--- src/rtl/keymode_selector_if.sv ---
// Key-event and control bundle between the PS/2 front end (master) and keymode_selector (slave).
interface keymode_selector_if #(
   parameter int NUM_MODES = 3,
   parameter int NUM_TESTS = 5
);
   localparam int MW = (NUM_MODES > 1) ? $clog2(NUM_MODES) : 1;

   logic                 key_event;
   logic [7:0]           scancode;
   logic                 released;
   logic                 extended;
   logic [MW-1:0]        mode;
   logic [NUM_TESTS-1:0] test_pulse;
   logic                 return_to_bios;
   logic                 busy;

   modport master (
      output key_event, scancode, released, extended,
      input  mode, test_pulse, return_to_bios, busy
   );

   modport slave (
      input  key_event, scancode, released, extended,
      output mode, test_pulse, return_to_bios, busy
   );
endinterface

--- src/rtl/keymode_selector.sv ---
// Maps released digit keys to a display mode or a timed one-hot test trigger; Ctrl+Backspace strobes return_to_bios.
// Define KEYMODE_KEYPAD_EN to also accept numeric-keypad digits.
module keymode_selector #(
   parameter int NUM_MODES = 3,
   parameter int NUM_TESTS = 5,
   parameter int PULSE_LEN = 4,
   parameter int GAP_LEN   = 16
) (
   input  logic              clk,
   input  logic              rst_n,
   keymode_selector_if.slave bus
);
   localparam int MW = (NUM_MODES > 1) ? $clog2(NUM_MODES) : 1;
   localparam int IW = (NUM_TESTS > 1) ? $clog2(NUM_TESTS) : 1;
   localparam logic [3:0] LP_MODE_MAX   = 4'(NUM_MODES);
   localparam logic [3:0] LP_TEST_MAX   = 4'(NUM_MODES + NUM_TESTS);
   localparam logic [7:0] LP_PULSE_LOAD = 8'(PULSE_LEN - 1);
   localparam logic [7:0] LP_GAP_LOAD   = 8'(GAP_LEN - 1);

   typedef enum logic [1:0] {S_IDLE, S_PULSE, S_GAP} state_t;

   state_t               r_state, w_state_nxt;
   logic [7:0]           r_cnt, w_cnt_nxt;
   logic [IW-1:0]        r_idx, w_idx_nxt;
   logic [MW-1:0]        r_mode;
   logic                 r_rtb;
   logic                 r_lctrl, r_rctrl;

   logic [3:0]           w_digit;
   logic                 w_rel;
   logic                 w_mode_hit;
   logic                 w_test_hit;
   logic                 w_bs;
   logic [MW-1:0]        w_mode_val;
   logic [IW-1:0]        w_test_idx;
   logic [NUM_TESTS-1:0] w_tp;

   // Digit 1..9 for a scancode, 0 when the code is not a digit key.
   function automatic logic [3:0] f_digit(input logic [7:0] code);
      case (code)
         8'h16:   f_digit = 4'd1;
         8'h1E:   f_digit = 4'd2;
         8'h26:   f_digit = 4'd3;
         8'h25:   f_digit = 4'd4;
         8'h2E:   f_digit = 4'd5;
         8'h36:   f_digit = 4'd6;
         8'h3D:   f_digit = 4'd7;
         8'h3E:   f_digit = 4'd8;
         8'h46:   f_digit = 4'd9;
`ifdef KEYMODE_KEYPAD_EN
         8'h69:   f_digit = 4'd1;
         8'h72:   f_digit = 4'd2;
         8'h7A:   f_digit = 4'd3;
         8'h6B:   f_digit = 4'd4;
         8'h73:   f_digit = 4'd5;
         8'h74:   f_digit = 4'd6;
         8'h6C:   f_digit = 4'd7;
         8'h75:   f_digit = 4'd8;
         8'h7D:   f_digit = 4'd9;
`endif
         default: f_digit = 4'd0;
      endcase
   endfunction

   assign w_digit    = bus.extended ? 4'd0 : f_digit(bus.scancode);
   assign w_rel      = bus.key_event & bus.released & ~bus.extended;
   assign w_mode_hit = w_rel && (w_digit != 4'd0) && (w_digit <= LP_MODE_MAX);
   assign w_test_hit = w_rel && (w_digit > LP_MODE_MAX) && (w_digit <= LP_TEST_MAX);
   assign w_bs       = w_rel && (bus.scancode == 8'h66) && (r_lctrl | r_rctrl);
   assign w_mode_val = MW'(w_digit - 4'd1);
   assign w_test_idx = IW'(w_digit - LP_MODE_MAX - 4'd1);

   always_ff @(posedge clk or negedge rst_n) begin
      if (!rst_n) begin
         r_state <= S_IDLE;
         r_cnt   <= '0;
         r_idx   <= '0;
      end else begin
         r_state <= w_state_nxt;
         r_cnt   <= w_cnt_nxt;
         r_idx   <= w_idx_nxt;
      end
   end

   // The Ctrl+Backspace strobe aborts any running test and beats a same-cycle trigger.
   always_comb begin
      w_state_nxt = r_state;
      w_cnt_nxt   = r_cnt;
      w_idx_nxt   = r_idx;
      if (w_bs) begin
         w_state_nxt = S_IDLE;
         w_cnt_nxt   = '0;
      end else begin
         case (r_state)
            S_IDLE: begin
               if (w_test_hit) begin
                  w_state_nxt = S_PULSE;
                  w_idx_nxt   = w_test_idx;
                  w_cnt_nxt   = LP_PULSE_LOAD;
               end
            end
            S_PULSE: begin
               if (r_cnt == 8'd0) begin
                  if (GAP_LEN == 0) begin
                     w_state_nxt = S_IDLE;
                  end else begin
                     w_state_nxt = S_GAP;
                     w_cnt_nxt   = LP_GAP_LOAD;
                  end
               end else begin
                  w_cnt_nxt = r_cnt - 8'd1;
               end
            end
            S_GAP: begin
               if (r_cnt == 8'd0) w_state_nxt = S_IDLE;
               else               w_cnt_nxt   = r_cnt - 8'd1;
            end
            default: w_state_nxt = S_IDLE;
         endcase
      end
   end

   always_ff @(posedge clk or negedge rst_n) begin
      if (!rst_n) begin
         r_mode  <= '0;
         r_rtb   <= 1'b0;
         r_lctrl <= 1'b0;
         r_rctrl <= 1'b0;
      end else begin
         r_rtb <= w_bs;
         if (w_mode_hit) r_mode <= w_mode_val;
         if (bus.key_event && (bus.scancode == 8'h14)) begin
            if (bus.extended) r_rctrl <= ~bus.released;
            else              r_lctrl <= ~bus.released;
         end
      end
   end

   // Decoded from state so at most one trigger bit can ever be high.
   always_comb begin
      w_tp = '0;
      if (r_state == S_PULSE) begin
         for (int i = 0; i < NUM_TESTS; i++) w_tp[i] = (r_idx == IW'(i));
      end
   end

   assign bus.mode           = r_mode;
   assign bus.test_pulse     = w_tp;
   assign bus.return_to_bios = r_rtb;
   assign bus.busy           = (r_state != S_IDLE);
endmodule
--- src/flat_wrapper.sv ---
// flat-port wrapper written by rule: the top's interface ports become plain ports
module keymode_selector_flat 
#(
   parameter int NUM_MODES = 3,
   parameter int NUM_TESTS = 5,
   parameter int PULSE_LEN = 4,
   parameter int GAP_LEN   = 16
)
  (clk, rst_n, bus_key_event, bus_scancode, bus_released, bus_extended, bus_mode, bus_test_pulse, bus_return_to_bios, bus_busy);
  keymode_selector_if #(.NUM_MODES(NUM_MODES), .NUM_TESTS(NUM_TESTS)) bus_i ();
  input  logic clk;
  input  logic rst_n;
  input wire logic [$bits(bus_i.key_event)-1:0] bus_key_event;
  input wire logic [$bits(bus_i.scancode)-1:0] bus_scancode;
  input wire logic [$bits(bus_i.released)-1:0] bus_released;
  input wire logic [$bits(bus_i.extended)-1:0] bus_extended;
  output wire logic [$bits(bus_i.mode)-1:0] bus_mode;
  output wire logic [$bits(bus_i.test_pulse)-1:0] bus_test_pulse;
  output wire logic [$bits(bus_i.return_to_bios)-1:0] bus_return_to_bios;
  output wire logic [$bits(bus_i.busy)-1:0] bus_busy;
  assign bus_i.key_event = bus_key_event;
  assign bus_i.scancode = bus_scancode;
  assign bus_i.released = bus_released;
  assign bus_i.extended = bus_extended;
  assign bus_mode = bus_i.mode;
  assign bus_test_pulse = bus_i.test_pulse;
  assign bus_return_to_bios = bus_i.return_to_bios;
  assign bus_busy = bus_i.busy;
  keymode_selector #(.NUM_MODES(NUM_MODES), .NUM_TESTS(NUM_TESTS), .PULSE_LEN(PULSE_LEN), .GAP_LEN(GAP_LEN)) u_core (.clk(clk), .rst_n(rst_n), .bus(bus_i));
endmodule
--- config.mk ---
export PLATFORM = ihp-sg13g2
export DESIGN_NAME = keymode_selector_flat
export DESIGN_NICKNAME = d
export VERILOG_FILES = /design/src/rtl/keymode_selector_if.sv /design/src/rtl/keymode_selector.sv /design/src/flat_wrapper.sv
export SDC_FILE = /design/constraint.sdc
export NUM_CORES = 1
export LEC_CHECK = 0
export CAP_MARGIN = 30
export CORE_UTILIZATION = 55
export CTS_BUF_LIST = sg13g2_buf_4
export DETAILED_ROUTE_END_ITERATION = 6
export DONT_BUFFER_PORTS = 1
export HOLD_SLACK_MARGIN = 0.06
export PLACE_DENSITY = 0.72
export REMOVE_ABC_BUFFERS = 1
export SKIP_LAST_GASP = 1
export SYNTH_ARGS = -nofsm -noshare
export SYNTH_HDL_FRONTEND = slang
export SYNTH_SLANG_ARGS = --single-unit
--- constraint.sdc ---
create_clock -name clk -period 1.6 [get_ports clk]
set_input_delay 0.32 -clock clk [delete_from_list [all_inputs] [get_ports clk]]
set_output_delay 0.32 -clock clk [all_outputs]
set_load 0.01 [all_outputs]
* After elaboration in Yosys (flattened, before gate mapping) *
Index checks and enable logic that the tools add are counted.

word-level totals
  output and inout bits = 9
  input bits = 13
  word-level logic and storage cells = 72
  register bits = 18

cells by class
  add/sub/neg operators = 4
  muxes and demuxes = 13
  $lt $le $gt $ge = 3
  equal/unequal tests = 21
  reductions and logical operators = 18
  bitwise gates (word level) = 6

operators with widths
  operator             number
  $eq 8x6->1 const B   6
  $pmux 4 s9           1
  $mux 8               4
  $eq 8x5->1 const B   3
  $pmux 8 s3           1
  $eq 8x7->1 const B   2
  $ne 3x1->1 const B   3
  $reduce_and 3->1     3
  $logic_not 8->1      1
  $mux 2               4
  $reduce_bool 4->1    2
  $sub 8x1->8 const B  1
  $logic_and 1x1->1    7
  $eq 3x2->1 const B   2
  $pmux 2 s3           1
  $mux 5               1
  $gt 4x2->1 const B   1
  $le 4x2->1 const B   1
  $le 4x4->1 const B   1
  $mux 4               1
  $reduce_and 2->1     2
  $eq 3x1->1 const B   1
  $eq 3x3->1 const B   1
  $logic_not 3->1      1
  other kinds (11)     14

* Longest topological paths before layout *
Gate-level depths: netlist (run 1).

  word-level depth = 9
  gate-level depth with buffers = 7
  depth with buffers taken out = 6

* Worst setup path before layout (run 1) *
No wires, ideal clock.

  path kind = input to register
  start = input bus_scancode[4]
  end = register u_core.r_idx[0]
  arrival time = 1.275 ns
  library setup time = 0.122 ns
  data required time = 1.478 ns
  stages on the path = 7
  path slack = 0.203 ns
  cells stage by stage = buf_8 -> xnor2_1 -> mux2_1 -> nor3_2 -> o21ai_1 -> nor4_2 -> mux2_1

between the ends
  word-level cells in the longest chain between the ends = 7

RTL lines
  what                                                 RTL line                text
  start, declared                                      flat_wrapper.sv:14      input wire logic [$bits(bus_i.scancode)-1:0] bus_scancode;
  branches (longest 7 deep; another with $sub 3x2->3)  -
  end signal, assigned                                 keymode_selector.sv:81  r_idx <= w_idx_nxt;
  end, declared                                        keymode_selector.sv:24  logic [IW-1:0] r_idx, w_idx_nxt;

Several ways; the timed one is not identified.
A chain may end at the register's enable or synchronous reset.

* Final worst setup path (run 1) *
  start = input bus_scancode[0]
  end = register u_core.r_idx[1]

The elaborated chain is that of the path after synthesis.

==> out/qor.yml, run 1 <==
status: "completed"
antenna_found_initial: 0
wl_mm: 4.34
vias: 1206
grt_usage: 0.0668
clockBufferDepth: 2
critPathCaptureType: "flop"
drv_fanout: 0
final_hold_viol_count: 0
initial_utilization: 0.593
whs_ns: 0.220
grt_pass1_wl_mm: 7.17
crit_type: "primary input to flop"
tritoncts: "done"
slowest_stage: "nor4_2"
ys_seq_area_frac: 0.382
fin_tns_setup_ns: 0
synth-simple-area-share: 0.321
boundaryPins: 22
ant_nets: 0
synth.distinct_cells: 29
netlist_top_cells_area: "dfrbpq_1, nor2_1, mux2_1, o21ai_1, inv_1"
nWellTaps: 0
power_density_nw_per_um2: 451
clkLatencyLatePin_ns: 0.19
area_delta_synth_final_pct: 4.48
finalCriticalPeriod_ns: 1.29
cts_buffers: 5
yosys_most_used_dff: "dfrbpq_1"
drive_gt1_frac: 0.0760
viasPerCell: 7.05
cts_max_level: 2
cts_sinks: 18
postCtsSetupRepairBufs: 0
path_clk_slew_ns: 0.05
cts_hold_buf: 0
min_period_over_period: 0.805
slowest_delay_ns: 0.23
synth_comb_area_leader: "simple AND/OR/NAND/NOR gates"
leakage_uw: 0.102
grt_pass1_vias: 1199
synth_compound_gate_area_share: 0.176
slew_viol_final: 0
relSlewSlack: 0.871
dieHeight_um: 99.8
fp.dieW_um: 99.8
core_sq_um: 3890
remaining_drc_errors: 0
dp_hpwl_mm: 3.34
ir_drop_v: 0.00408
dp.cells: 164
wl_per_cell_um: 25.4
yosysWarnings: 1
fmax_ghz: 0.776
synth_common_cells: "nor2_1, dfrbpq_1, inv_1"
layout.cells.non_filler: 171
synth_seq_cells: 18
first_pass_iters: 4
cts-resized-gates: 0
hold_path_class: "primary input to asynchronous set/reset pin"
synth_top_cell_area_share: 0.382
worst_path_most_repeated_cell: "mux2_1"
rsz0062_at_grt: "no"
maxCapViolCount: 0
synthMuxAreaShare: 0.0551
cts-root-buf: "buf_4"
arrival_ns: 1.36
synth_xor_xnor_area_share: 0.0126
fill_cells: 209
cp-start-kind: "primary input"
grt_max_degree: 19
power.total_uw: 1090
syn_inst: 159
worst_slew_pin_slew_ns: 0.323
critPathRequiredTime_ns: 1.67
die_area_sq_um: 9950
gr-total-overflow: 0
crit_fanout: 7
syn_area_sq_um: 2310
rows: 16
final_nets: 184
final-setup-viol-count: 0
syn_avg_cell_area_sq_um: 14.5
diodes: 0
yosysTopAreaCell: "dfrbpq_1"
io_buffer_count: 0
yosysMostFrequentCell: "nor2_1"
drt_iter0_markers: 111
crit_chain: "nand2b_2, mux2_1, nor3_2, o21ai_1, nor4_2, mux2_1"
gp_congestion: 0.473
final.setup_skew_ns: 0.00961
[layout by cell type (no fill, tap or decap), types with 6 or more instances in the layout]
cell,count
mux2_1,7
o21ai_1,14
inv_1,20
a221oi_1,6
nand2_1,7
nor2_1,20
nor3_1,7
dfrbpq_1,18
nor4_1,9
buf_1,6
a21oi_1,7
[final cells by class]
type / instances / area [sq um] / share of cell area
multi-input combinational: 122 / 1300 / 0.541
inverter: 18 / 98.0 / 0.0407
sequential: 18 / 882 / 0.366
clock buffer: 5 / 72.6 / 0.0301
timing repair buffer: 6 / 43.5 / 0.0181
clock inverter: 2 / 10.9 / 0.00452
[worst max-delay path, delay by kind of cell]
kind | cells | cell delay, ns
multiplexers | 2 | 0.36
AND/OR/NAND/NOR | 3 | 0.54
AO/OA/AOI/OAI | 1 | 0.14
[registers in the layout, summed over array words and instances (netlist names)]
name	flops
u_core.r_lctrl	1
u_core.r_idx	3
u_core.r_state	2
u_core.r_cnt	8
u_core.bus.return_to_bios	1
u_core.bus.mode	2
u_core.r_rctrl	1
[power by group]
| part | switching [uW] | total, uW | internal, uW |
|---|---|---|---|
| Clock | 110 | 229 | 119 |
| Combinational | 98.2 | 170 | 72.1 |
| Sequential | 28.9 | 687 | 658 |
| Total | 237 | 1090 | 849 |
[per-layer routing]
| layer | GRT usage | wire length [um] | vias to the layer above |
|---|---|---|---|
| Metal1 | - | - | 609 |
| Metal2 | 0.181 | 2380 | 553 |
| Metal3 | 0.0931 | 1730 | 44 |
| Metal4 | 0.00501 | 227 | 0 |
| Metal5 | 0 | 0 | - |
[stage by stage]
stage / cell area [sq um] / worst slack, ns / utilization
2_1_floorplan: 2280 / 0.270 / -
3_3_place_gp: 2330 / 0.132 / 0.598
3_5_place_dp: 2330 / 0.129 / 0.598
4_1_cts: 2410 / 0.323 / 0.619
5_1_grt: 2410 / 0.200 / 0.619
6_report: 2410 / 0.311 / 0.619
[worst paths after layout]
kind / from / cells after the start / slack [ns] / end
worst min register to register: u_core.r_cnt[7]$_DFFE_PN0P_ / 2 / 0.28 / u_core.r_cnt[7]$_DFFE_PN0P_
worst min-delay path: rst_n / 0 / 0.22 / u_core.bus.mode[0]$_DFFE_PN0P_
worst max register to register: u_core.r_state[0]$_DFFE_PN0P_ / 6 / 0.34 / u_core.r_cnt[4]$_DFFE_PN0P_
worst max-delay path: bus_scancode[0] / 6 / 0.31 / u_core.r_idx[1]$_DFFE_PN0P_
min in group clk: u_core.r_cnt[7]$_DFFE_PN0P_ / 2 / 0.28 / u_core.r_cnt[7]$_DFFE_PN0P_
max in group asynchronous: rst_n / 0 / 1.35 / u_core.r_cnt[6]$_DFFE_PN0P_
[cells by family (layout without fill, tap and decap cells)]
| kind of cell | count (synthesis) | count (layout) |
|---|---|---|
| AO/OA/AOI/OAI | 37 | 37 |
| buffers and inverters | 19 | 31 |
| multiplexers | 7 | 7 |
| XOR/XNOR | 2 | 2 |
| flip-flops | 18 | 18 |
| AND/OR/NAND/NOR | 76 | 76 |
Power figures use the tool's default switching activity.
==> run 2, diff against run 1 <==
==> constraint.sdc (replaced) <==
create_clock -name clk -period 1.3 [get_ports clk]
set_input_delay 0.26 -clock clk [delete_from_list [all_inputs] [get_ports clk]]
set_output_delay 0.26 -clock clk [all_outputs]
set_load 0.01 [all_outputs]
==> out/qor.yml, run 2 (same netlist as run 1, synthesis figures left out) <==
cts-root-buf: "buf_4"
gr-total-overflow: 0  # unchanged
grt_max_degree: 19  # unchanged
remaining_drc_errors: 0  # unchanged
area_delta_synth_final_pct: 13.4
largest-register: "u_core.r_cnt"
critPathRequiredTime_ns: 1.04  # -0.63 ns
diodes: 0  # unchanged
tritoncts: "done"
wl_mm: 4.27  # -1.6%
nWellTaps: 0  # unchanged
final.setup_skew_ns: 0.00977  # +0.000157 ns
clockBufferDepth: 2  # unchanged
grt_pass1_wl_mm: 7.14  # -0.40%
initial_utilization: 0.593  # unchanged
fin_ws_ns: 0.0987  # -0.213 ns
dp_slack_ns: -0.0486  # -0.177 ns
grt_pass1_vias: 1257  # +4.8%
slew_viol_final: 0  # unchanged
worstReg2RegStart: "u_core.r_cnt[4]$_DFFE_PN0P_"
min_period_over_period: 0.924
fin_tns_setup_ns: 0  # unchanged
r2r_end: "u_core.r_cnt[7]$_DFFE_PN0P_"
clkLatencyLatePin_ns: 0.19  # about the same
r2r_setup_slack_ns: 0.11  # -0.23 ns
dp.cells: 188  # +15%
fmax_ghz: 0.832
boundaryPins: 22  # unchanged
grt_usage: 0.0657  # -0.00108
io_buffer_count: 0  # unchanged
crit_fanout: 5  # -2
wl_per_cell_um: 21.8  # -14%
fill_cells: 206  # -1.4%
top_layer_used: "Metal4"
arrival_ns: 0.94  # -0.42 ns
antenna_found_initial: 0  # unchanged
ir_drop_v: 0.00455  # +12%
status: "completed"
final_common_cell: "buf_1"
relSlewSlack: 0.876  # +0.00486
final_cell_mix: "buf_1, inv_1, nor2_1"
leakage_uw: 0.0893  # -12%
vias: 1270  # +5.3%
dp_hpwl_mm: 3.31  # -0.83%
crit_type: "flop to output port"
power_density_nw_per_um2: 520  # +15%
metal2_length_mm: 2.40  # +0.97%
viasPerCell: 6.48  # -8.1%
ant_nets: 0  # unchanged
finalCriticalPeriod_ns: 1.20
core_sq_um: 3890  # unchanged
rows: 16  # unchanged
final_hold_viol_count: 0  # unchanged
layout.cells.non_filler: 196  # +15%
cts_sinks: 18  # unchanged
whs_ns: 0.160  # -0.0604 ns
cts_max_level: 2  # unchanged
power.total_uw: 1360  # +25%
worst_slew_pin_slew_ns: 0.311  # -0.0122 ns
reg2reg_depth: 7  # +1
top_regs: "u_core.r_cnt: 8 flops, u_core.r_idx: 3 flops"
routed-wl-metal3_mm: 1.70  # -2.0%
drt_iter0_markers: 91  # -18%
die_area_sq_um: 9950  # unchanged
first_pass_iters: 4  # unchanged
gp_congestion: 0.475  # +0.32%
maxCapViolCount: 0  # unchanged
largest_reg_flops: 8  # unchanged
cp-start-kind: "flop"
drive_gt1_frac: 0.0816  # +0.00561
critPathCaptureType: "output port"
dieHeight_um: 99.8  # unchanged
final_nets: 209  # +14%
cts_buffers: 5  # unchanged
final-setup-viol-count: 0  # unchanged
drv_fanout: 0  # unchanged
fp.dieW_um: 99.8  # unchanged
hold_path_class: "primary input to asynchronous set/reset pin"
path_clk_slew_ns: 0.05  # about the same
wl_metal4_um: 172  # -24%
rsz0062_at_grt: "no"
==> run 2: critical path, cell delays in order, from the launching register on <==
cell and delay (ns):
dfrbpq_1 0.20, buf_1 0.13, inv_1 0.07, nor2_1 0.13, and4_1 0.22
==> run 2: repair_timing <==
item                                    CTS  global route
endpoints found under the setup margin    0             5
setup buffers                             0             1
hold buffers                              0             0
hold endpoints to repair                  0             0
gates resized for setup                   0             2
==> run 2: layout make-up <==
cell class / instances / area, sq um / area share
clock buffers: 5 / 72.6 / 0.0278
clock inverters: 2 / 10.9 / 0.00416
inverters: 18 / 98.0 / 0.0375
multi-input cells: 122 / 1320 / 0.507
flip-flops and latches: 18 / 882 / 0.337
repair buffers: 31 / 227 / 0.0867
==> run 2: power breakdown <==
| group | switching, uW | internal, uW |
|---|---|---|
| clock | 137 | 146 |
| sequential | 24.4 | 810 |
| combinational | 136 | 106 |
==> run 2: routing by layer <==
layer	up-vias	GRT usage
Metal4	0	0.00100
Metal3	49	0.0965
Metal5	-	0
Metal2	565	0.175
Metal1	656	-
==> run 2: worst max-delay path by stage <==
| stage | start | end | slack (ns) |
|---|---|---|---|
| detailed placement | bus_scancode[7] | u_core.bus.mode[1]$_DFFE_PN0P_ | -0.05 |
| global route | bus_scancode[6] | u_core.r_cnt[4]$_DFFE_PN0P_ | 0.01 |
| CTS | u_core.r_cnt[4]$_DFFE_PN0P_ | u_core.r_cnt[4]$_DFFE_PN0P_ | 0.04 |
| finish | u_core.r_state[0]$_DFFE_PN0P_ | bus_test_pulse[4] | 0.1 |
| floorplan | bus_scancode[0] | u_core.r_idx[0]$_DFFE_PN0P_ | 0.03 |
| global placement | bus_scancode[5] | u_core.r_idx[1]$_DFFE_PN0P_ | -0.04 |
==> run 2: stage by stage <==
step / cell area (sq um) / utilization
floorplan: 2280 / -
global placement: 2500 / 0.643
detailed placement: 2500 / 0.643
CTS: 2590 / 0.665
global route: 2610 / 0.672
finish: 2610 / 0.672
